`config.mk`:
```
export PLATFORM = ihp-sg13g2
export DESIGN_NAME = fifo_ctrl
export DESIGN_NICKNAME = d
export VERILOG_FILES = /design/src/rtl/fifo_pkg.sv /design/src/rtl/mod_counter.sv /design/src/rtl/fifo_ctrl.sv
export SDC_FILE = /design/constraint.sdc
export NUM_CORES = 1
export LEC_CHECK = 0
export BUFFER_PORTS_ARGS = -buffer_cell sg13g2_buf_4
export CORE_AREA = 25 25 88 91
export DETAILED_ROUTE_END_ITERATION = 16
export DIE_AREA = 0 0 113 116
export HOLD_SLACK_MARGIN = 0.03
export MAX_ROUTING_LAYER = Metal4
export PLACE_DENSITY = 0.62
export SLEW_MARGIN = 25
export SYNTH_ARGS = -nofsm -noshare
export SYNTH_HDL_FRONTEND = slang
export SYNTH_SLANG_ARGS = --single-unit
```
`constraint.sdc`:
```
create_clock -name clock -period 2.35 [get_ports clock]
set_input_delay 0.47 -clock clock [delete_from_list [all_inputs] [get_ports clock]]
set_output_delay 0.47 -clock clock [all_outputs]
set_load 0.01 [all_outputs]
```
`src/rtl/fifo_pkg.sv`:
```
`default_nettype none
// ============================================================================
//  Module      : fifo_pkg
//  Description : Shared constants and pointer helper for the FIFO controller
//                that sequences a dual-port synchronous memory.
//  Revision    : 1.0 - initial release
// ============================================================================
package fifo_pkg;

    localparam int c_default_data_w   = 8;
    localparam int c_default_mem_size = 6;

    // Increment a pointer and wrap from size-1 back to 0.
    // Modulus need not be a power of two.
    function automatic int next_ptr(input int ptr, input int size);
        return (ptr >= size - 1) ? 0 : ptr + 1;
    endfunction

endpackage
`default_nettype wire

```
`src/rtl/mod_counter.sv`:
```
`default_nettype none
// ============================================================================
//  Module      : mod_counter
//  Description : Enable-gated modulo-N up counter used as a FIFO pointer.
//                Its value never leaves the range 0..MODULUS-1.
//  Revision    : 1.0 - initial release
// ============================================================================
module mod_counter
    import fifo_pkg::*;
#(
    parameter int WIDTH   = 3,
    parameter int MODULUS = 6
) (
    input  logic             clock,
    input  logic             reset_n,
    input  logic             i_en,
    output logic [WIDTH-1:0] o_value
);

    logic [WIDTH-1:0] r_value;

    // Advance by one on each enabled cycle, wrapping at MODULUS.
    always_ff @(posedge clock or negedge reset_n) begin
        if (!reset_n) begin
            r_value <= '0;
        end else if (i_en) begin
            r_value <= WIDTH'(next_ptr(int'(r_value), MODULUS));
        end
    end

    assign o_value = r_value;

endmodule
`default_nettype wire

```
`src/rtl/fifo_ctrl.sv`:
```
`default_nettype none
// ============================================================================
//  Module      : fifo_ctrl
//  Description : Turns an external dual-port synchronous memory into a FIFO.
//                Valid/ready push and pop sides. The memory's one-cycle read
//                latency is absorbed by issuing a read as soon as the output
//                slot is free or being emptied. count excludes the entry
//                currently presented on out_data.
//  Revision    : 1.0 - initial release
// ============================================================================
module fifo_ctrl
    import fifo_pkg::*;
#(
    parameter int DATA_W    = c_default_data_w,
    parameter int MEM_SIZE  = c_default_mem_size,
    parameter int ADDR_SIZE = $clog2(MEM_SIZE),
    parameter int CNT_W     = $clog2(MEM_SIZE + 1)
) (
    input  logic                 clock,
    input  logic                 reset_n,
    input  logic                 in_valid,
    output logic                 in_ready,
    input  logic [DATA_W-1:0]    in_data,
    output logic                 out_valid,
    input  logic                 out_ready,
    output logic [DATA_W-1:0]    out_data,
    output logic                 mem_write,
    output logic                 mem_read,
    output logic [ADDR_SIZE-1:0] mem_addr_w,
    output logic [ADDR_SIZE-1:0] mem_addr_r,
    output logic [DATA_W-1:0]    mem_datain,
    input  logic [DATA_W-1:0]    mem_dataout,
    output logic [CNT_W-1:0]     count
);

    localparam logic [CNT_W-1:0] c_full = CNT_W'(MEM_SIZE);

    logic [CNT_W-1:0] r_count;
    logic             r_out_valid;
    logic             w_in_ready;
    logic             w_push;
    logic             w_issue;

    // in_ready depends on registered occupancy only, so there is no
    // combinational path from out_ready back to the producer.
    assign w_in_ready = (r_count != c_full);
    assign w_push     = in_valid & w_in_ready;
    // Read the next entry whenever memory holds one and the output slot is
    // empty or being consumed this cycle.
    assign w_issue    = (r_count != '0) & (~r_out_valid | out_ready);

    mod_counter #(
        .WIDTH   (ADDR_SIZE),
        .MODULUS (MEM_SIZE)
    ) u_wr_ptr (
        .clock   (clock),
        .reset_n (reset_n),
        .i_en    (w_push),
        .o_value (mem_addr_w)
    );

    mod_counter #(
        .WIDTH   (ADDR_SIZE),
        .MODULUS (MEM_SIZE)
    ) u_rd_ptr (
        .clock   (clock),
        .reset_n (reset_n),
        .i_en    (w_issue),
        .o_value (mem_addr_r)
    );

    // Track memory occupancy and whether the memory output holds a live entry.
    always_ff @(posedge clock or negedge reset_n) begin
        if (!reset_n) begin
            r_count     <= '0;
            r_out_valid <= 1'b0;
        end else begin
            if (w_push && !w_issue) begin
                r_count <= r_count + CNT_W'(1);
            end else if (!w_push && w_issue) begin
                r_count <= r_count - CNT_W'(1);
            end
            r_out_valid <= w_issue | (r_out_valid & ~out_ready);
        end
    end

    assign in_ready   = w_in_ready;
    assign out_valid  = r_out_valid;
    assign out_data   = mem_dataout;
    assign mem_write  = w_push;
    assign mem_read   = w_issue;
    assign mem_datain = in_data;
    assign count      = r_count;

endmodule
`default_nettype wire

```
Word-level counts from Yosys, hierarchy flattened
Cells that the tools add are included.
{"block": "totals", "ff_bits": 10, "inputBits": 20, "output_inout_bits": 29}
{"block": "op_classes", "n_addsub": 4, "order_cmp": 2, "eq_ne": 1, "muxes": 4, "bitwise": 7, "n_reduce_logical": 6}
{"operator": "2-to-1 mux 3 bit", "count": 4}
{"operator": "adder 3 x 1 -> 3 bit (second input constant)", "count": 3}
{"operator": ">= comparator 3 bit (second input constant)", "count": 2}
{"operator": "AND 1 bit", "count": 3}
{"operator": "inequality test 3 bit (second input constant)", "count": 1}
{"operator": "nonzero test 3 bit", "count": 1}
{"operator": "subtractor 3 x 1 -> 3 bit (second input constant)", "count": 1}
{"operator": "logical AND 1 bit", "count": 2}
{"operator": "zero test 1 bit", "count": 2}
{"operator": "NOT 1 bit", "count": 2}
{"operator": "OR 1 bit", "count": 2}
{"operator": "nonzero test 2 bit", "count": 1}

Logic depth before layout (Yosys ltp)
Gate-level depths: netlist of run 1.
{"block": "logic_depth", "word_depth": 6, "depth_mapped": 5}

Modules after synthesis
From an unflattened synthesis of run 1, not the netlist that was laid out.
{"block": "hier_totals", "hier_cells": 87, "area_unflattened_um2": 1157.5}
{"mod": "fifo_ctrl", "n_inst": 1, "cells_each": 57, "area_per_inst_um2": 664.0, "seq_area_each_um2": 196.0}
{"mod": "mod_counter", "n_inst": 2, "cells_each": 15, "area_per_inst_um2": 246.8, "seq_area_each_um2": 147.0}

Least setup slack after synthesis of run 1
OpenSTA, ideal clock, no wires.
{"block": "synth_timing", "path_kind": "input-to-output", "start": "input out_ready", "end": "output mem_read", "t_arrival_ps": 685, "required_ps": 1880, "path_slack_ps": 1195, "path_stages": 2, "n_path_buf": 0, "path_cell_list": "nor2b_2 -> nor2_1"}
{"block": "synth_between", "elab_chain_cells": 2}
{"element": "start, declared", "line": "fifo_ctrl.sv:25", "text": "input logic out_ready,"}
{"element": "OR 1 bit", "line": "fifo_ctrl.sv:50", "text": "assign w_issue = (r_count != '0) & (~r_out_valid | out_ready);"}
{"element": "AND 1 bit", "line": "fifo_ctrl.sv:50"}
{"element": "end, declared", "line": "fifo_ctrl.sv:28", "text": "output logic mem_read,"}
No other way between the ends.

Final worst setup path of run 1
Ends and elaborated chain as after synthesis.

==> results.txt, run 1 <==
- During placement, the flow inserted port buffers numbering 16.
* Die X-Extent: 113 um
* I/O pin count: 49
- TritonCTS Buffers: 3
- On the worst path, the slowest cell contributes a delay of 0.16 ns.
- Among all stages on the critical path, the largest delay is contributed by nor2_1.
- Capturing element of the worst setup path: mem_read
* Cell count after synthesis: 79
* Total number of H-tree levels: 1
* Skew-Pair Late Insertion Delay: 0.16 ns
- Data arrival time at the worst-slack endpoint: 0.91 ns
* Area growth from synthesis to final layout: 10.6%
- After synthesis, the largest area contributor takes up 41.3% of total cell area.
* Setup fix buffers added after clock tree synthesis: 0
- Fillcell total: 267
- Along the worst path, the maximum fanout reaches 7.
- Largest net degree at the start of global routing: 9
- Counting cells, the worst reg-to-reg path comes to 5.
* Top cells by area in the synthesized netlist: dfrbpq_1 41%, buf_1 9.8%, mux2_1 6.1%
* Yosys top cell by area: dfrbpq_1
- Number of nets at the end of the flow: 106
* Summed area of non-filler cells in the final layout: 1310 um^2
* Share of total power in combinational logic: 42.3%
* Slew at the pin closest to its max-slew limit: 0.220 ns
* Start of the worst register-to-register path: count[2]$_DFFE_PN0P_
- The worst setup path is of the input port to output pin kind.
- Post-CTS repair changed the size of 0 cells.
- Area inside the core boundary: 4010 um^2
- Global routing finished with a remaining overflow of 0.
- The run finished with clean final reports.
- The root buffer cell chosen for the clock tree is buf_2.
- Number of vias after detailed routing: 511
- Aggregate global-route resource usage: 3.34%
- 0 antenna diodes ended up in the layout.
- Routed Antenna Nets: 0
- Cell Chain, Critical Path: buf_4 > nor2b_2 > nor2_1 > buf_4
- For this run, the number of Yosys warnings is 1.
- The clock passes through at most 2 buffers.
* Highest achievable clock rate: 0.724 GHz
- GP Congestion: 0.642
- For the final routed database, the setup TNS stands at 0 ns.
* Number of max-fanout violations in the final report: 0
* Detailed placement HPWL: 1.79 mm
- The worst setup path is captured at an output pin.
* Netlist cell types: 25
- Setup violations remaining at the end of the flow were counted as 0.
- Data on the critical path is required at its endpoint by 1.88 ns.
* Mean post-synth cell area: 15.0 um^2
* Synth Net Count: 99
- Sinks on Clock Net: 10
* Overall die area: 13100 um^2
- Time the worst path needs with I/O delays and setup: 1.38 ns
* Number of design-rule violations left by the first detailed-router iteration: 28
- Worst slew margin relative to its limit: 91.2%
- Global-route wire length before repair: 3.46 mm
* #FFs+latches synth: 10
- Starting utilization of the core area: 29.6%
* Max cap viols: 0
* Total design power: 0.804 mW
- Setup crit start: out_ready
* Cell area after synthesis: 1190 um^2
* Sequential element share of the synthesized area: 41.3%
- Setup repair after global routing left no endpoint under its margin.
- Of the total power, the share spent switching nets is 31.0%.
- Placed standard-cell area: 1280 um^2
* DRC violation count after routing: 0
* Share of power burned in the clock network: 7.6%
* Path type of the worst min-delay path: register to register
* Most numerous cell on the critical path: buf_4
- Share of post-route cells with drive strength above 1: 31.0%
* Vias per cell: 6.08
* Initial antenna violation count: 0
- Endpoints failing hold: 0
* Largest clock skew in the final design: 0.00109 ns
- Dividing the detail-routed wire length by the instance count gives 26.0 um.
- Initial DRT Pass Iterations: 3
* Count of final max-slew check failures: 0
- TritonCTS built the clock tree.
- Number of rows in the core area: 17
- R2r setup slk: 1.37 ns
- Vertical die dimension: 116 um
- Vias in the first global route: 522
* Tapcell count: 0
- Worst-case hold slack: 0.351 ns
* Power dissipated by switching net loads: 0.249 mW
- The worst-case IR drop observed on VDD is 2.15 mV.
* Hold-fix buffers, CTS: 0
* Hold-critical path depth: 2
* Type of origin of the critical path: input port
- The final layout contains routed wiring with a total length of 2.18 mm.
- In this run the critical register-to-register path is captured at count[0]$_DFFE_PN0P_.
* Total power per unit cell area: 613 nW/um^2
- Clock Pin Slew Worst Setup and Hold Paths: 0.06 ns
- After layout, the worst path uses 58.8% of the clock period.
* Sequential Power Share: 50.1%
- Leakage power figure: 175 nW
* P_int: 0.555 mW
logic make-up after synthesis:
kind of cell / share of synthesized area (%)
AO/OA/AOI/OAI: 13.0
multiplexers: 6.12
AND/OR/NAND/NOR: 22.6
flip-flops: 41.3
XOR/XNOR: 1.22
buffers and inverters: 15.7
cells in the mapped netlist:
master and number:
nor3_1 3, nand2b_1 2, nand4_1 1, nand2b_2 1, xnor2_1 1, and2_2 1
a221oi_1 3, and3_1 2, nand3_1 1, or2_1 2, nand3b_1 2, nor3_2 1
inv_1 3, a22oi_1 1, dfrbpq_1 10, mux2_1 4, nor2_2 1, nor2b_2 1
nand2_2 1, a21oi_1 3, buf_1 16, buf_8 2, o21ai_1 8, inv_2 1
nor2_1 8
cell type report:
class	count	area, um^2	area share (%)
repair buffers	20	261	19.9
inverters	4	23.6	1.80
multi-input cells	47	510	38.9
clock buffers	3	27.2	2.07
flip-flops and latches	10	490	37.3
sequential cells by signal, summed over array words and instances (netlist names):
name	count
count	3
out_valid	1
u_rd_ptr.o_value	3
u_wr_ptr.o_value	3
worst max-delay path: cells and delay by family:
family        cells  cell delay (ns)
simple gates      2             0.22
buf+inv           2             0.22
per-layer routing:
metal	routed length [um]	global-route usage, %	up-vias
Metal1	-	-	278
Metal2	1120	6.01	229
Metal3	1050	3.78	4
Metal4	16	0.105	0
Metal5	0	-	-
power groups by stage:
stage          sequential (mW)  clock [mW]  combinational, mW
6_report                 0.403      0.0612              0.341
5_1_grt                  0.415      0.0709              0.383
4_1_cts                  0.403      0.0647              0.349
3_5_place_dp             0.408           0              0.348
3_3_place_gp             0.405           0              0.344
2_1_floorplan            0.413           0              0.209
worst min path at each step:
stage | startpoint | to | slack [ns]
2_1_floorplan | u_wr_ptr.o_value[2]$_DFFE_PN0P_ | u_wr_ptr.o_value[2]$_DFFE_PN0P_ | 0.32
3_3_place_gp | u_wr_ptr.o_value[2]$_DFFE_PN0P_ | u_wr_ptr.o_value[2]$_DFFE_PN0P_ | 0.33
3_5_place_dp | u_wr_ptr.o_value[2]$_DFFE_PN0P_ | u_wr_ptr.o_value[2]$_DFFE_PN0P_ | 0.34
4_1_cts | u_wr_ptr.o_value[2]$_DFFE_PN0P_ | u_wr_ptr.o_value[2]$_DFFE_PN0P_ | 0.35
5_1_grt | u_rd_ptr.o_value[1]$_DFFE_PN0P_ | u_rd_ptr.o_value[1]$_DFFE_PN0P_ | 0.39
6_report | u_wr_ptr.o_value[2]$_DFFE_PN0P_ | u_wr_ptr.o_value[2]$_DFFE_PN0P_ | 0.35
cell usage in the layout, fill, tap and decap left out, drive strengths merged:
cell type,count
a21oi,3
a221oi,3
a22oi,1
and2,1
and3,2
buf,23
dfrbpq,10
inv,4
mux2,4
nand2,1
nand2b,3
nand3,1
nand3b,2
nand4,1
nor2,9
nor2b,1
nor3,4
o21ai,8
or2,2
xnor2,1
through the flow:
step	utilization, %	worst slack [ns]	instances
after floorplan	-	1.19	79
after global placement	32.0	0.980	81
after detailed placement	32.0	0.967	81
after CTS	32.7	0.962	84
after global routing	32.7	0.884	84
final	32.7	0.969	84
No activity file was read; power rests on OpenSTA's default activity.
==> run 2: changes to the inputs <==
==> constraint.sdc (replaced) <==
create_clock -name clock -period 1.3 [get_ports clock]
set_input_delay 0.26 -clock clock [delete_from_list [all_inputs] [get_ports clock]]
set_output_delay 0.26 -clock clock [all_outputs]
set_load 0.01 [all_outputs]
==> run 2 against run 1 <==
  * Global-route usage increased by 0.12 points
  * First-iteration DRC count fell by 29%
  * Clock power is 85% higher
  * Combinational power increased by 80%
  * Core utilization is essentially flat
  * Design area up 0.14%
  * Sequential power up 85%
  * Sequential share of layout area rose by 0.086 points
==> results.txt, run 2 (synthesized netlist as in run 1, its figures left out) <==
* Area growth from synthesis to final layout: 10.7%
- Type of origin of the critical path: register
- The worst relative slew slack is 91.9% (+0.68 points).
- Metal3 routed WL: 1.10 mm (+5.2%)
- Total of cells resized after clock tree synthesis: 0 (unchanged)
- The number of I/O pins is 49 (unchanged).
* Path type of the worst min-delay path: input port to async pin
- RSZ-0062 raised after global routing: no
- The remaining global-route overflow came to 0 (unchanged).
- The flow ran to the end, and the final reports show no timing, DRC or antenna violations.
* Initial DRT Pass Iterations: 4 (+1)
- The pin count of the biggest net entering global routing came to 9 (unchanged).
* Time the worst path needs with I/O delays and setup: 1.16 ns
- The max-capacitance violation count came to 0 (unchanged).
- The detailed-routing wirelength on Metal2 is 1.15 mm (+2.6%).
- The share of post-route cells with drive strength above 1 is 32.1% (+1.2 points).
- Number of design-rule violations left by the first detailed-router iteration: 20 (-29%)
- Total number of H-tree levels: 1 (unchanged)
- Cell chosen for the clock root: buf_2
- Starting utilization of the core area: 29.6% (unchanged)
* TritonCTS Buffers: 3 (unchanged)
- The maximum buffer depth of the clock tree came to 2 (unchanged).
- Largest clock skew in the final design: 0.00584 ns (+0.00475 ns)
- The total vias in the final route came to 523 (+2.3%).
- Skew-Pair Late Insertion Delay: 0.16 ns (about the same)
- The DRC violation count after routing came to 0 (unchanged).
- Total power per unit cell area: 1120 nW/um^2 (+83%)
- The standard cell core area came to 4010 um^2 (unchanged).
- Tapcell count: 0 (unchanged)
- Setup fix buffers added after clock tree synthesis: 0 (unchanged)
* Total design power: 1.47 mW (+83%)
* Number of rows in the core area: 17 (unchanged)
* Post-detailed-routing wire length: 2.27 mm (+3.9%)
* Vias per cell: 6.23 (+2.3%)
- Number of port buffers: 16 (unchanged)
* VDD IR max: 4.75 mV (+120%)
- Leaving out fill and tap cells, the most frequent cell in the layout is buf_4.
* Count of final max-slew check failures: 0 (unchanged)
- Number of nets at the end of the flow: 106 (unchanged)
- The global placement routability congestion is 0.642 (about the same).
- The placed wire-length estimate after detailed placement was 1.85 mm (+3.0%).
* ANT cells: 0 (unchanged)
- The max-fanout violation count came to 0 (unchanged).
- The total negative slack was 0 ns (unchanged).
- The final design area excluding fillers is 1310 um^2 (+0.14%).
* Highest achievable clock rate: 0.860 GHz
- Fin crit share: 89.5%
- Required time reported for the critical path endpoint: 1.04 ns (-0.84 ns)
- The standard cell area after detailed placement came to 1280 um^2 (unchanged).
- The initial antenna violation count was 0 (unchanged).
- Metal4 WL post-DR: 18 um (+13%)
- Final worst slack: 0.137 ns (-0.832 ns)
- TritonCTS clock tree: built
* Overall die area: 13100 um^2 (unchanged)
- Slew at the pin closest to its max-slew limit: 0.202 ns (-0.0172 ns)
* Endpoints failing hold: 0 (unchanged)
- The library cells used most frequently in the layout, excluding fill and tap cells, are 16 x buf_4, 9 x dfrbpq_1, 8 x nor2_1, 8 x o21ai_1.
- The global-route wire length before repair came to 3.55 mm (+2.7%).
- Sinks on Clock Net: 10 (unchanged)
- The number of hold buffers added after CTS was 0 (unchanged).
- Worst Path Class, Setup: register to output pin
- Vertical die dimension: 116 um (unchanged)
- Wire length per cell after detailed routing: 27.0 um (+3.9%)
- Vias in the first global route: 535 (+2.5%)
- The static leakage power was 175 nW (-0.19%).
- STA classifies the critical path endpoint as an output pin.
- The pre-CTS setup slack is 0.279 ns (-0.688 ns).
- The remaining number of nets flagged by the antenna check after routing came to 0 (unchanged).
* Data arrival time at the worst-slack endpoint: 0.90 ns (about the same)
- In this run the top signal layer used is Metal4.
- The overall routing resource usage was 3.46% (+0.12 points).
- Die X-Extent: 113 um (unchanged)
* Biggest fanout along the worst timing path: 7 (unchanged)
* Final Setup Violations: 0 (unchanged)
* Clock Pin Slew Worst Setup and Hold Paths: 0.06 ns (about the same)
## run 2: per-stage QoR
stage                     util, %  hold WS, ns  cells
after floorplan                 -        0.324     79
after global placement       32.0        0.331     81
after detailed placement     32.0        0.335     81
after CTS                    32.7        0.278     84
after global routing         32.8        0.261     84
final                        32.8        0.276     84
## run 2: worst max-delay path, cell delays in order (launching register included)
cell,delay [ns]
dfrbpq_2,0.24
buf_1,0.14
nand3b_1,0.15
nand2_2,0.08
inv_2,0.05
buf_4,0.08
## run 2: metal layers
layer | global-route usage [%] | vias up
Metal1 | - | 275
Metal4 | 0.105 | 0
Metal5 | - | -
Metal2 | 5.94 | 242
Metal3 | 4.14 | 6
## run 2: path summary, 6_finish.rpt
kind                                                 start                         endpoint  slack (ns)  depth (start not counted)
setup / recovery                      count[1]$_DFFE_PN0P_                        mem_write        0.14                          5
hold / removal                                     reset_n  u_wr_ptr.o_value[2]$_DFFE_PN0P_        0.28                          1
setup reg to reg                      count[1]$_DFFE_PN0P_             count[0]$_DFFE_PN0P_        0.33                          5
hold reg to reg            u_rd_ptr.o_value[1]$_DFFE_PN0P_  u_rd_ptr.o_value[1]$_DFFE_PN0P_        0.35                          1
max in group asynchronous                          reset_n             count[0]$_DFFE_PN0P_        0.75                          2
min in group clock                                in_valid             count[1]$_DFFE_PN0P_        0.28                          2
## run 2: cell type report
cell class,instances,area (um^2)
clock buffers,3,27.2
repair buffers,20,261
inverters,4,23.6
fillers,267,2700
multi-input cells,47,510
flip-flops and latches,10,492
## run 2: power breakdown
part / switching [mW] / total [mW] / internal, mW
sequential: 0.126 / 0.744 / 0.618
combinational: 0.271 / 0.613 / 0.342
clock: 0.0672 / 0.113 / 0.0461
